**config.mk**
```make
export PLATFORM = ihp-sg13g2
export DESIGN_NAME = mmu_pmpout_router
export DESIGN_NICKNAME = d
export VERILOG_FILES = /design/src/rtl/mmu_pmpout_router.sv
export SDC_FILE = /design/constraint.sdc
export NUM_CORES = 1
export LEC_CHECK = 0
export BUFFER_PORTS_ARGS = -buffer_cell sg13g2_buf_4
export CORE_ASPECT_RATIO = 1.2
export CORE_UTILIZATION = 34
export CTS_CLUSTER_SIZE = 4
export DETAILED_ROUTE_END_ITERATION = 16
export SLEW_MARGIN = 30
export SYNTH_ARGS = -nofsm -noshare
export SYNTH_HDL_FRONTEND = slang
export SYNTH_SLANG_ARGS = --single-unit
```
**constraint.sdc**
```tcl
create_clock -name clk -period 1.7 [get_ports clk]
set_clock_uncertainty 0.15 [all_clocks]
set_input_delay 0.255 -clock clk [delete_from_list [all_inputs] [get_ports clk]]
set_output_delay 0.255 -clock clk [all_outputs]
set_load 0.05 [all_outputs]
```
**src/rtl/mmu_pmpout_router.sv**
```systemverilog
// PMP result buffer: a small in-order FIFO whose head entry is routed to the dcache, retire or exception channel.
// Define MMU_PMPOUT_CNT_EN to add saturating per-channel pop counters.
module mmu_pmpout_router #(
    parameter int DEPTH   = 2,
    parameter int WAY_W   = 4,
    parameter int IDX_W   = 6,
    parameter int PADDR_W = 34
) (
    input  logic                                 clk,
    input  logic                                 rstn,
    input  logic                                 i_flush_1,
    input  logic                                 i_pmp_valid_1,
    output logic                                 o_pmp_ready_1,
    input  logic [WAY_W+IDX_W+5+2+PADDR_W-1:0]   i_pmp_data,
    output logic                                 o_dcache_valid_1,
    input  logic                                 i_dcache_ready_1,
    output logic [WAY_W+PADDR_W-1:0]             o_dcache_data,
    output logic                                 o_retire_valid_1,
    input  logic                                 i_retire_ready_1,
    output logic [IDX_W+5-1:0]                   o_retire_data,
    output logic                                 o_exp_valid_1,
    input  logic                                 i_exp_ready_1,
`ifdef MMU_PMPOUT_CNT_EN
    output logic [15:0]                          o_cnt_dcache_16,
    output logic [15:0]                          o_cnt_retire_16,
    output logic [15:0]                          o_cnt_exp_16,
`endif
    output logic [4:0]                           o_exp_data
);

    localparam int IN_W  = WAY_W + IDX_W + 5 + 2 + PADDR_W;
    localparam int PTR_W = (DEPTH > 1) ? $clog2(DEPTH) : 1;
    localparam int CNT_W = $clog2(DEPTH) + 1;
    // Field positions inside a stored entry, LSB upwards
    localparam int ITYPE_LO = PADDR_W;
    localparam int MC_LO    = PADDR_W + 2;
    localparam int IDX_LO   = PADDR_W + 7;
    localparam int WAY_LO   = PADDR_W + 7 + IDX_W;

    typedef enum logic [1:0] {
        SEL_NONE = 2'd0,
        SEL_DC   = 2'd1,
        SEL_RT   = 2'd2,
        SEL_EX   = 2'd3
    } sel_e;

    logic [IN_W-1:0]    r_mem [DEPTH];
    logic [PTR_W-1:0]   r_wr_ptr;
    logic [PTR_W-1:0]   r_rd_ptr;
    logic [CNT_W-1:0]   r_count;

    logic [IN_W-1:0]    w_head;
    logic [4:0]         w_mcause;
    logic               w_itype_hi;
    logic               w_unused_itype0;
    sel_e               w_sel;
    logic               w_push;
    logic               w_pop;

    assign w_head          = r_mem[r_rd_ptr];
    assign w_mcause        = w_head[MC_LO +: 5];
    assign w_itype_hi      = w_head[ITYPE_LO + 1];
    assign w_unused_itype0 = w_head[ITYPE_LO];

    // A full buffer refuses input even when the head pops this cycle
    assign o_pmp_ready_1 = (r_count < CNT_W'(DEPTH));
    assign w_push        = i_pmp_valid_1 & o_pmp_ready_1;

    // Select the destination channel of the head entry
    always_comb begin
        w_sel = SEL_NONE;
        if (r_count == CNT_W'(0)) begin
            w_sel = SEL_NONE;
        end else if (w_mcause == 5'd0) begin
            w_sel = SEL_DC;
        end else if (w_itype_hi) begin
            w_sel = SEL_RT;
        end else begin
            w_sel = SEL_EX;
        end
    end

    // Pop only on a handshake of the selected channel
    always_comb begin
        w_pop = 1'b0;
        case (w_sel)
            SEL_DC:  w_pop = i_dcache_ready_1;
            SEL_RT:  w_pop = i_retire_ready_1;
            SEL_EX:  w_pop = i_exp_ready_1;
            default: w_pop = 1'b0;
        endcase
    end

    assign o_dcache_valid_1 = (w_sel == SEL_DC);
    assign o_retire_valid_1 = (w_sel == SEL_RT);
    assign o_exp_valid_1    = (w_sel == SEL_EX);

    assign o_dcache_data = {w_head[WAY_LO +: WAY_W], w_head[PADDR_W-1:0]};
    assign o_retire_data = {w_head[IDX_LO +: IDX_W], w_mcause};
    assign o_exp_data    = w_mcause;

    // FIFO storage, pointers and occupancy
    always_ff @(posedge clk or negedge rstn) begin
        if (!rstn) begin
            r_wr_ptr <= '0;
            r_rd_ptr <= '0;
            r_count  <= '0;
            for (int i = 0; i < DEPTH; i++) begin
                r_mem[i] <= '0;
            end
        end else if (i_flush_1) begin
            r_wr_ptr <= '0;
            r_rd_ptr <= '0;
            r_count  <= '0;
        end else begin
            if (w_push) begin
                r_mem[r_wr_ptr] <= i_pmp_data;
                r_wr_ptr        <= r_wr_ptr + PTR_W'(1);
            end
            if (w_pop) begin
                r_rd_ptr <= r_rd_ptr + PTR_W'(1);
            end
            case ({w_push, w_pop})
                2'b10:   r_count <= r_count + CNT_W'(1);
                2'b01:   r_count <= r_count - CNT_W'(1);
                default: r_count <= r_count;
            endcase
        end
    end

`ifdef MMU_PMPOUT_CNT_EN
    logic [15:0] r_cnt_dcache;
    logic [15:0] r_cnt_retire;
    logic [15:0] r_cnt_exp;

    // Saturating pop counters; a pop discarded by flush is not counted
    always_ff @(posedge clk or negedge rstn) begin
        if (!rstn) begin
            r_cnt_dcache <= 16'd0;
            r_cnt_retire <= 16'd0;
            r_cnt_exp    <= 16'd0;
        end else if (w_pop && !i_flush_1) begin
            case (w_sel)
                SEL_DC:  r_cnt_dcache <= (r_cnt_dcache == 16'hFFFF) ? r_cnt_dcache : r_cnt_dcache + 16'd1;
                SEL_RT:  r_cnt_retire <= (r_cnt_retire == 16'hFFFF) ? r_cnt_retire : r_cnt_retire + 16'd1;
                SEL_EX:  r_cnt_exp    <= (r_cnt_exp    == 16'hFFFF) ? r_cnt_exp    : r_cnt_exp    + 16'd1;
                default: r_cnt_dcache <= r_cnt_dcache;
            endcase
        end else begin
            r_cnt_dcache <= r_cnt_dcache;
        end
    end

    assign o_cnt_dcache_16 = r_cnt_dcache;
    assign o_cnt_retire_16 = r_cnt_retire;
    assign o_cnt_exp_16    = r_cnt_exp;
`endif

endmodule
```
== After elaboration in Yosys (flattened, before gate mapping) ==
Index checks and enable logic that the tools add are counted.
Widths: inputs -> output; s select.

* Add/subtract/negate cells: 4
* $lt $le $gt $ge: 4
* Equal/unequal tests: 5
* Muxes and demuxes: 16
* Bitwise logic cells: 4
* Reduce and logical (&&, ||, !) cells: 7

{| class="wikitable"
|+ Operators with widths
! cell !! number
|-
| $mux 51 || 4
|-
| $bwmux 102 || 1
|-
| $demux 51 s1 || 1
|-
| $eq 2x2->1 const B || 3
|-
| $mux 2 || 3
|-
| $logic_not 5->1 || 1
|-
| $mux 1 || 5
|-
| $eq 2x1->1 const B || 2
|-
| $ge 2x2->1 const B || 2
|-
| $not 1->2 || 2
|-
| $pmux 2 s2 || 1
|-
| $reduce_bool 2->1 || 2
|-
| $pmux 1 s3 || 1
|-
| $reduce_bool 3->1 || 1
|-
| $add 1x1->1 const B || 2
|-
| $add 2x1->2 const B || 1
|-
| $logic_not 2->1 || 1
|-
| $lt 2x1->1 const B || 1
|-
| $lt 2x2->1 const B || 1
|-
| $reduce_and 2->1 || 1
|-
| $sub 2x1->2 const B || 1
|-
| $and 1x1->1 || 1
|-
| $logic_and 1x1->1 || 1
|-
| $not 1->1 || 1
|}

* Register bits: 106
* Input bits: 58
* Word-level logic and storage cells: 45

== Depth between registers and ports, before layout ==
Gate-level depths: netlist of run 1.

* Word-level depth: 12
* Mapped depth: 7

== Worst setup path after synthesis of run 1 ==
Ideal clock, no wire load.

* Path type: register to output
* From: register r_rd_ptr
* To: output o_exp_valid_1
* Data arrival time: 1041 ps
* Data required time: 1295 ps
* Slack: 254 ps
* Stages on the path, launching flop included: 6
* Path buffers: 1
* Path through: dfrbpq_1 -> buf_8 -> nor2b_2 -> a21oi_1 -> nor2_1 -> nor3_1

* Cells in the longest elaborated chain, start to end: 8
* Elaborated cells on any way between the ends: 9
* Those cells by class: 1 x eq/ne; 6 x mux; 1 x bitwise; 1 x reduce/logical

{| class="wikitable"
|+ RTL lines
! element !! RTL line !! text
|-
| start: declaration || 49 || <nowiki>logic [PTR_W-1:0] r_rd_ptr;</nowiki>
|-
| start signal: assignment || 121 || <nowiki>r_rd_ptr <= r_rd_ptr + PTR_W'(1);</nowiki>
|-
| $not 1->2 (not written as such) (*) || 60 || <nowiki>assign w_head = r_mem[r_rd_ptr];</nowiki>
|-
| $mux 51 (not written as such) (*) (3 in a row) || 60 ||
|-
| $logic_not 5->1 / $mux 1 (equally long branches) || 74, 76 ||
|-
| $mux 2 (*) || 74 || <nowiki>end else if (w_mcause == 5'd0) begin</nowiki>
|-
| $mux 2 (*) || 72 || <nowiki>if (r_count == CNT_W'(0)) begin</nowiki>
|-
| $eq 2x2->1 (*) || 96 || <nowiki>assign o_exp_valid_1 = (w_sel == SEL_EX);</nowiki>
|-
| end: declaration || 21 || <nowiki>output logic o_exp_valid_1,</nowiki>
|}

Mark *: on every way between the ends. The rest lies on a longest branch, timed or not. The select of a mux whose other input is x is not followed.

== Worst setup path in the final report of run 1 ==
Ends and elaborated chain as after synthesis.

==> results of run 1 <==
-- kinds of logic after synthesis --
| kind of cell | share of synthesized area, % |
|---|---|
| AO/OA/AOI/OAI | 1.01 |
| XOR/XNOR | 0.345 |
| buffers and inverters | 2.44 |
| flip-flops | 60.5 |
| multiplexers | 32.6 |
| AND/OR/NAND/NOR | 3.10 |
-- cell type report --
type | instances | area share, %
flip-flops and latches | 104 | 42.5
multi-input cells | 185 | 26.0
repair buffers | 216 | 24.7
clock buffers | 17 | 6.26
clock inverters | 8 | 0.364
inverters | 3 | 0.151
-- registers in the layout (all words and copies together) (netlist names) --
signal	count
r_wr_ptr	1
r_count	2
r_mem	100
r_rd_ptr	1
-- worst max-delay path: cells and delay by family, from the launching register on --
kind	cells	cell delay, ns
AND/OR/NAND/NOR	3	0.31
AO/OA/AOI/OAI	1	0.12
flip-flops	1	0.22
buffers and inverters	2	0.27
-- layout by cell type, fill, tap and decap left out, drive strengths merged --
cell type,synthesis,routed
nor3,9,9
xnor2,2,2
o21ai,1,1
inv,3,11
dfrbpq,104,104
a21oi,4,4
nand2,1,1
nor4,2,2
or2,1,1
a21o,2,2
a221oi,1,1
buf,21,181
and4,1,1
and2,2,2
nor2b,1,1
nand3,1,1
nor2,6,6
mux2,151,151
dlygate4sd3,0,52
-- final timing paths --
path                           start       endpoint  cells after the start
max in group asynchronous       rstn      r_mem[16]                      3
min in group clk           r_mem[29]      r_mem[29]                      1
min                             rstn      r_mem[36]                      1
max reg2reg                 r_rd_ptr     r_count[0]                      7
min reg2reg                r_mem[29]      r_mem[29]                      1
max                         r_rd_ptr  o_exp_valid_1                      6
-- per-stage QoR --
step	instances	cell area (sq um)
after global placement	456	10300
after detailed placement	456	10300
final	533	12000
after global routing	533	12000
after floorplan	313	8420
after CTS	530	11900
-- what timing repair did --
item | in CTS | in global routing
hold buffers | 49 | 3
endpoints found under the hold margin | 85 | 4
setup endpoints to repair | 44 | 27
resized for setup | 7 | 7
-- where the power goes --
part           internal [mW]  switching (mW)  total, mW
Sequential              4.38           0.286       4.67
Clock                   1.42           0.700       2.12
Combinational           1.42            1.44       2.86
-- metal layers --
metal | GRT usage [%] | part of all wire (%)
Metal5 | 0 | 0
Metal2 | 14.2 | 54
Metal4 | 0 | 0.33
Metal3 | 9.86 | 45
==> results.cfg, run 1 <==
[sta]
max_freq_mhz = 618
rsz0062_at_grt = no
fanout_violations = 1
finalHoldViolCount = 0
finalSetupTns_ns = 0
period_needed_ns = 1.62
worst_pin_slew_ns = 0.223
period_share_pct = 95.1
maxSlewHeadroom_pct = 91.1
timing.final.ws_setup_ns = 0.0830
setup_viol = 0
drv_slew = 0
hold_slack_ns = 0.0389

[floorplan]
taps = 0
core_region_area_sq_um = 24300
rows = 45
io_pins = 116
die_width_um = 179
die_area_sq_um = 37000
initial_utilization_pct = 34.6
die_h_um = 207

[route]
metal3_length_um = 7100
via_count = 3061
wirelength_um = 15600
metal4_length_um = 51
drt_iter0_markers = 95
via_per_inst = 5.74
drtAntennaViolNets = 0
dr.pass1.iters = 4
drt-metal2-wl_um = 8490
avgRoutedWirePerCell_um = 29.3
drc = 0

[synth]
yosys-top-cells-area = dfrbpq_1, mux2_1, buf_2
synth_cell_type_count = 23
yosys_warnings = 1
yosys-top-cells-count = mux2_1, dfrbpq_1, buf_1, buf_2
yosysMostFrequentCell = mux2_1
syn_area_per_cell_sq_um = 26.9
synthFlopType = dfrbpq_1
netlist_instances = 313
syn_nets = 371
netlist_area_sq_um = 8420
yosysTopAreaCell = dfrbpq_1
synth-seq-area-share_pct = 60.5
yosys.area.top_type_share_pct = 60.5
ys_ff_latch = 104

[layout]
fillerInstances = 1286
areaGrowthSynthToFinish_pct = 42.3
fin_nets = 585
diodes = 0
register_area_sq_um = 5100
multiInputGateArea_sq_um = 3120
post-route-util_pct = 49.2
drive_gt1_share_pct = 31.0

[place]
routabilityCongestion = 0.525
portBuffers = 114
hpwl_um = 11900
place_ws_ns = 0.134

[global_routing]
grt_remaining_overflow = 0
antenna_found_initial = 0
grt_pass1_vias = 3666
grt_max_degree = 17
grt_util_all_layers_pct = 5.91
grt_pass1_wl_um = 24600

[clock_network]
ctsHtreeMaxLevel = 4
clkTransAtPathRegs_ns = 0.03
root_buffer = buf_8
cts_tree = built
worstSkewPairLatency_ns = 0.29
cts.sinks = 104
clockBufferDepth = 2
cts_buffers = 17
cts_setup_buffers = 0

[setup_path]
rrSetupSlack_ns = 0.21
required_ns = 1.29
worstSetupEndpointType = output port
cp_data_arrival_time_ns = 1.21
path_cells = buf_4 > nor2b_2 > a21oi_1 > nor2_1 > nor3_1 > buf_4
worst_path_most_repeated_cell = buf_4
critPathKind = register to output port
cp-start-kind = register
cp_max_fo = 7
critPathSlowestCell = dfrbpq_2
max_stage_delay_ns = 0.22

[power_and_ir_drop]
power.density_nw_per_um2 = 806
ir_drop_v = 0.00850
p_total_mw = 9.65
total_leakage_power_nw = 893

[worst_hold_path]
hold_class = input pin to async pin

[run_status]
failed_checks = max-fanout violations
outcome = complete, but fails checks

[flow_run]
cap_viol_max_count = 0
(Power assumes the default switching activity.)
==> run 2: changes to the inputs <==
- ABC_AREA: not set -> 1
==> results.cfg, run 2 <==
[run_status]
outcome = complete, but fails checks
failed_checks = max-fanout violations

[sta]
rsz0062_at_grt = yes
setup_viol = 0
hold_slack_ns = 0.0134
finalSetupTns_ns = 0
worst_pin_slew_ns = 0.241
drv_slew = 0
fanout_violations = 1
max_freq_mhz = 621
finalHoldViolCount = 0
period_share_pct = 94.7
period_needed_ns = 1.61
maxSlewHeadroom_pct = 90.4

[setup_path]
critPathKind = register to output port
cp_data_arrival_time_ns = 1.21
required_ns = 1.29
cp-start-kind = register
cp_max_fo = 8
worstSetupEndpointType = output port

[route]
via_count = 3894
avgRoutedWirePerCell_um = 23.0
drtAntennaViolNets = 0
via_per_inst = 5.40
metal3_length_um = 7400
metal4_length_um = 138
wirelength_um = 16600
top_layer = Metal4
drc = 0
dr.pass1.iters = 4
drt_iter0_markers = 133
drt-metal2-wl_um = 9080

[clock_network]
root_buffer = buf_8
ctsHtreeMaxLevel = 4
cts.sinks = 104
clockBufferDepth = 2
cts_tree = built
cts_buffers = 17
worstSkewPairLatency_ns = 0.30
clkTransAtPathRegs_ns = 0.03

[global_routing]
grt_pass1_vias = 4265
grt_remaining_overflow = 0
grt_util_all_layers_pct = 6.01
grt_pass1_wl_um = 26600
grt_max_degree = 17
antenna_found_initial = 0

[floorplan]
die_area_sq_um = 37800
rows = 45
initial_utilization_pct = 35.0
core_region_area_sq_um = 24700
io_pins = 116
taps = 0
die_h_um = 210
die_width_um = 180

[layout]
register_area_sq_um = 5100
fillerInstances = 1413
final_common_cell = buf_4
areaGrowthSynthToFinish_pct = 42.1
reg_top3 = r_mem x100, r_count x2
fin_nets = 773
multiInputGateArea_sq_um = 2900
drive_gt1_share_pct = 24.0
top_register = r_mem
largest_reg_flops = 100
diodes = 0
mostFrequentLayoutCells = buf_4, nand2_1, dfrbpq_1
layoutNonFillerInstCount = 721

[synth]
synth-seq-area-share_pct = 59.0
yosys.area.top_type_share_pct = 59.0
syn_area_per_cell_sq_um = 17.6
ys_ff_latch = 104
yosys-top-cells-count = nand2_1, dfrbpq_1, o21ai_1
yosys_warnings = 1
synthFlopType = dfrbpq_1
yosys-top-cells-area = dfrbpq_1, o21ai_1, mux2_1
yosysTopAreaCell = dfrbpq_1
syn_nets = 549
synth_cell_type_count = 18
yosysMostFrequentCell = nand2_1
netlist_area_sq_um = 8630
netlist_instances = 491

[place]
routabilityCongestion = 0.550
portBuffers = 114
dp_cells = 643
hpwl_um = 13000

[flow_run]
cap_viol_max_count = 0

[power_and_ir_drop]
total_leakage_power_nw = 876
p_total_mw = 11.2
power.density_nw_per_um2 = 910
ir_drop_v = 0.0186

[worst_hold_path]
hold_class = input pin to register
## run 2: worst max-delay path, stage by stage, from the launching register on
cell and delay (ns):
dfrbpq_2 0.24, buf_1 0.12, buf_4 0.14, buf_2 0.12, mux2_1 0.18, buf_4 0.11
## run 2: routing by layer
layer   global-route usage (%)  up-vias
Metal2                    14.8     1754
Metal4                       0        0
Metal1                       -     2107
Metal5                       0        -
Metal3                    9.75       33
## run 2: power by group
part | internal [mW] | total, mW | switching, mW
clock | 1.42 | 2.12 | 0.696
sequential | 4.80 | 5.16 | 0.360
combinational | 1.64 | 3.88 | 2.25
## run 2: final timing paths
kind,start,to,slack [ns],depth (start not counted)
worst max-delay path,r_rd_ptr,o_dcache_data[31],0.09,5
worst min-delay path,i_pmp_data[5],r_mem[5],0.01,3
worst max register to register,r_rd_ptr,r_count[1],0.15,12
worst min register to register,r_mem[93],r_mem[93],0.14,2
max in group asynchronous,rstn,r_mem[24],0.90,3
min in group asynchronous,rstn,r_mem[21],0.02,1
## run 2: stage by stage
| stage | util [%] | cell area, sq um | worst slack (ns) |
|---|---|---|---|
| finish | 49.7 | 12300 | 0.0895 |
| global route | 49.7 | 12300 | -0.0115 |
| CTS | 49.2 | 12100 | 0.0153 |
| detailed placement | 42.8 | 10600 | 0.0939 |
| global placement | 42.8 | 10600 | 0.0962 |
| floorplan | - | 8630 | 0.0531 |
## run 2: layout make-up
cell class                 instances  share of cell area (%)
clock buffer                      17                    6.11
clock inverter                     8                   0.355
sequential                       104                    41.6
multi-input combinational        293                    23.6
timing repair buffer             239                    25.6
inverter                          60                    2.77
## run 2: what timing repair did
action / 4_1_cts / 5_1_grt
endpoints found under the setup margin: 42 / 33
hold buffers: 44 / 3
pin swaps: 0 / 3
endpoints found under the hold margin: 77 / 3
gates resized for setup: 7 / 11
setup buffers: 3 / 3
gates cloned: 0 / 0
## run 2: cell families after synthesis
group	share of synthesized area [%]
buffers and inverters	7.42
multiplexers	9.25
AND/OR/NAND/NOR	13.2
flip-flops	59.0
AO/OA/AOI/OAI	11.0
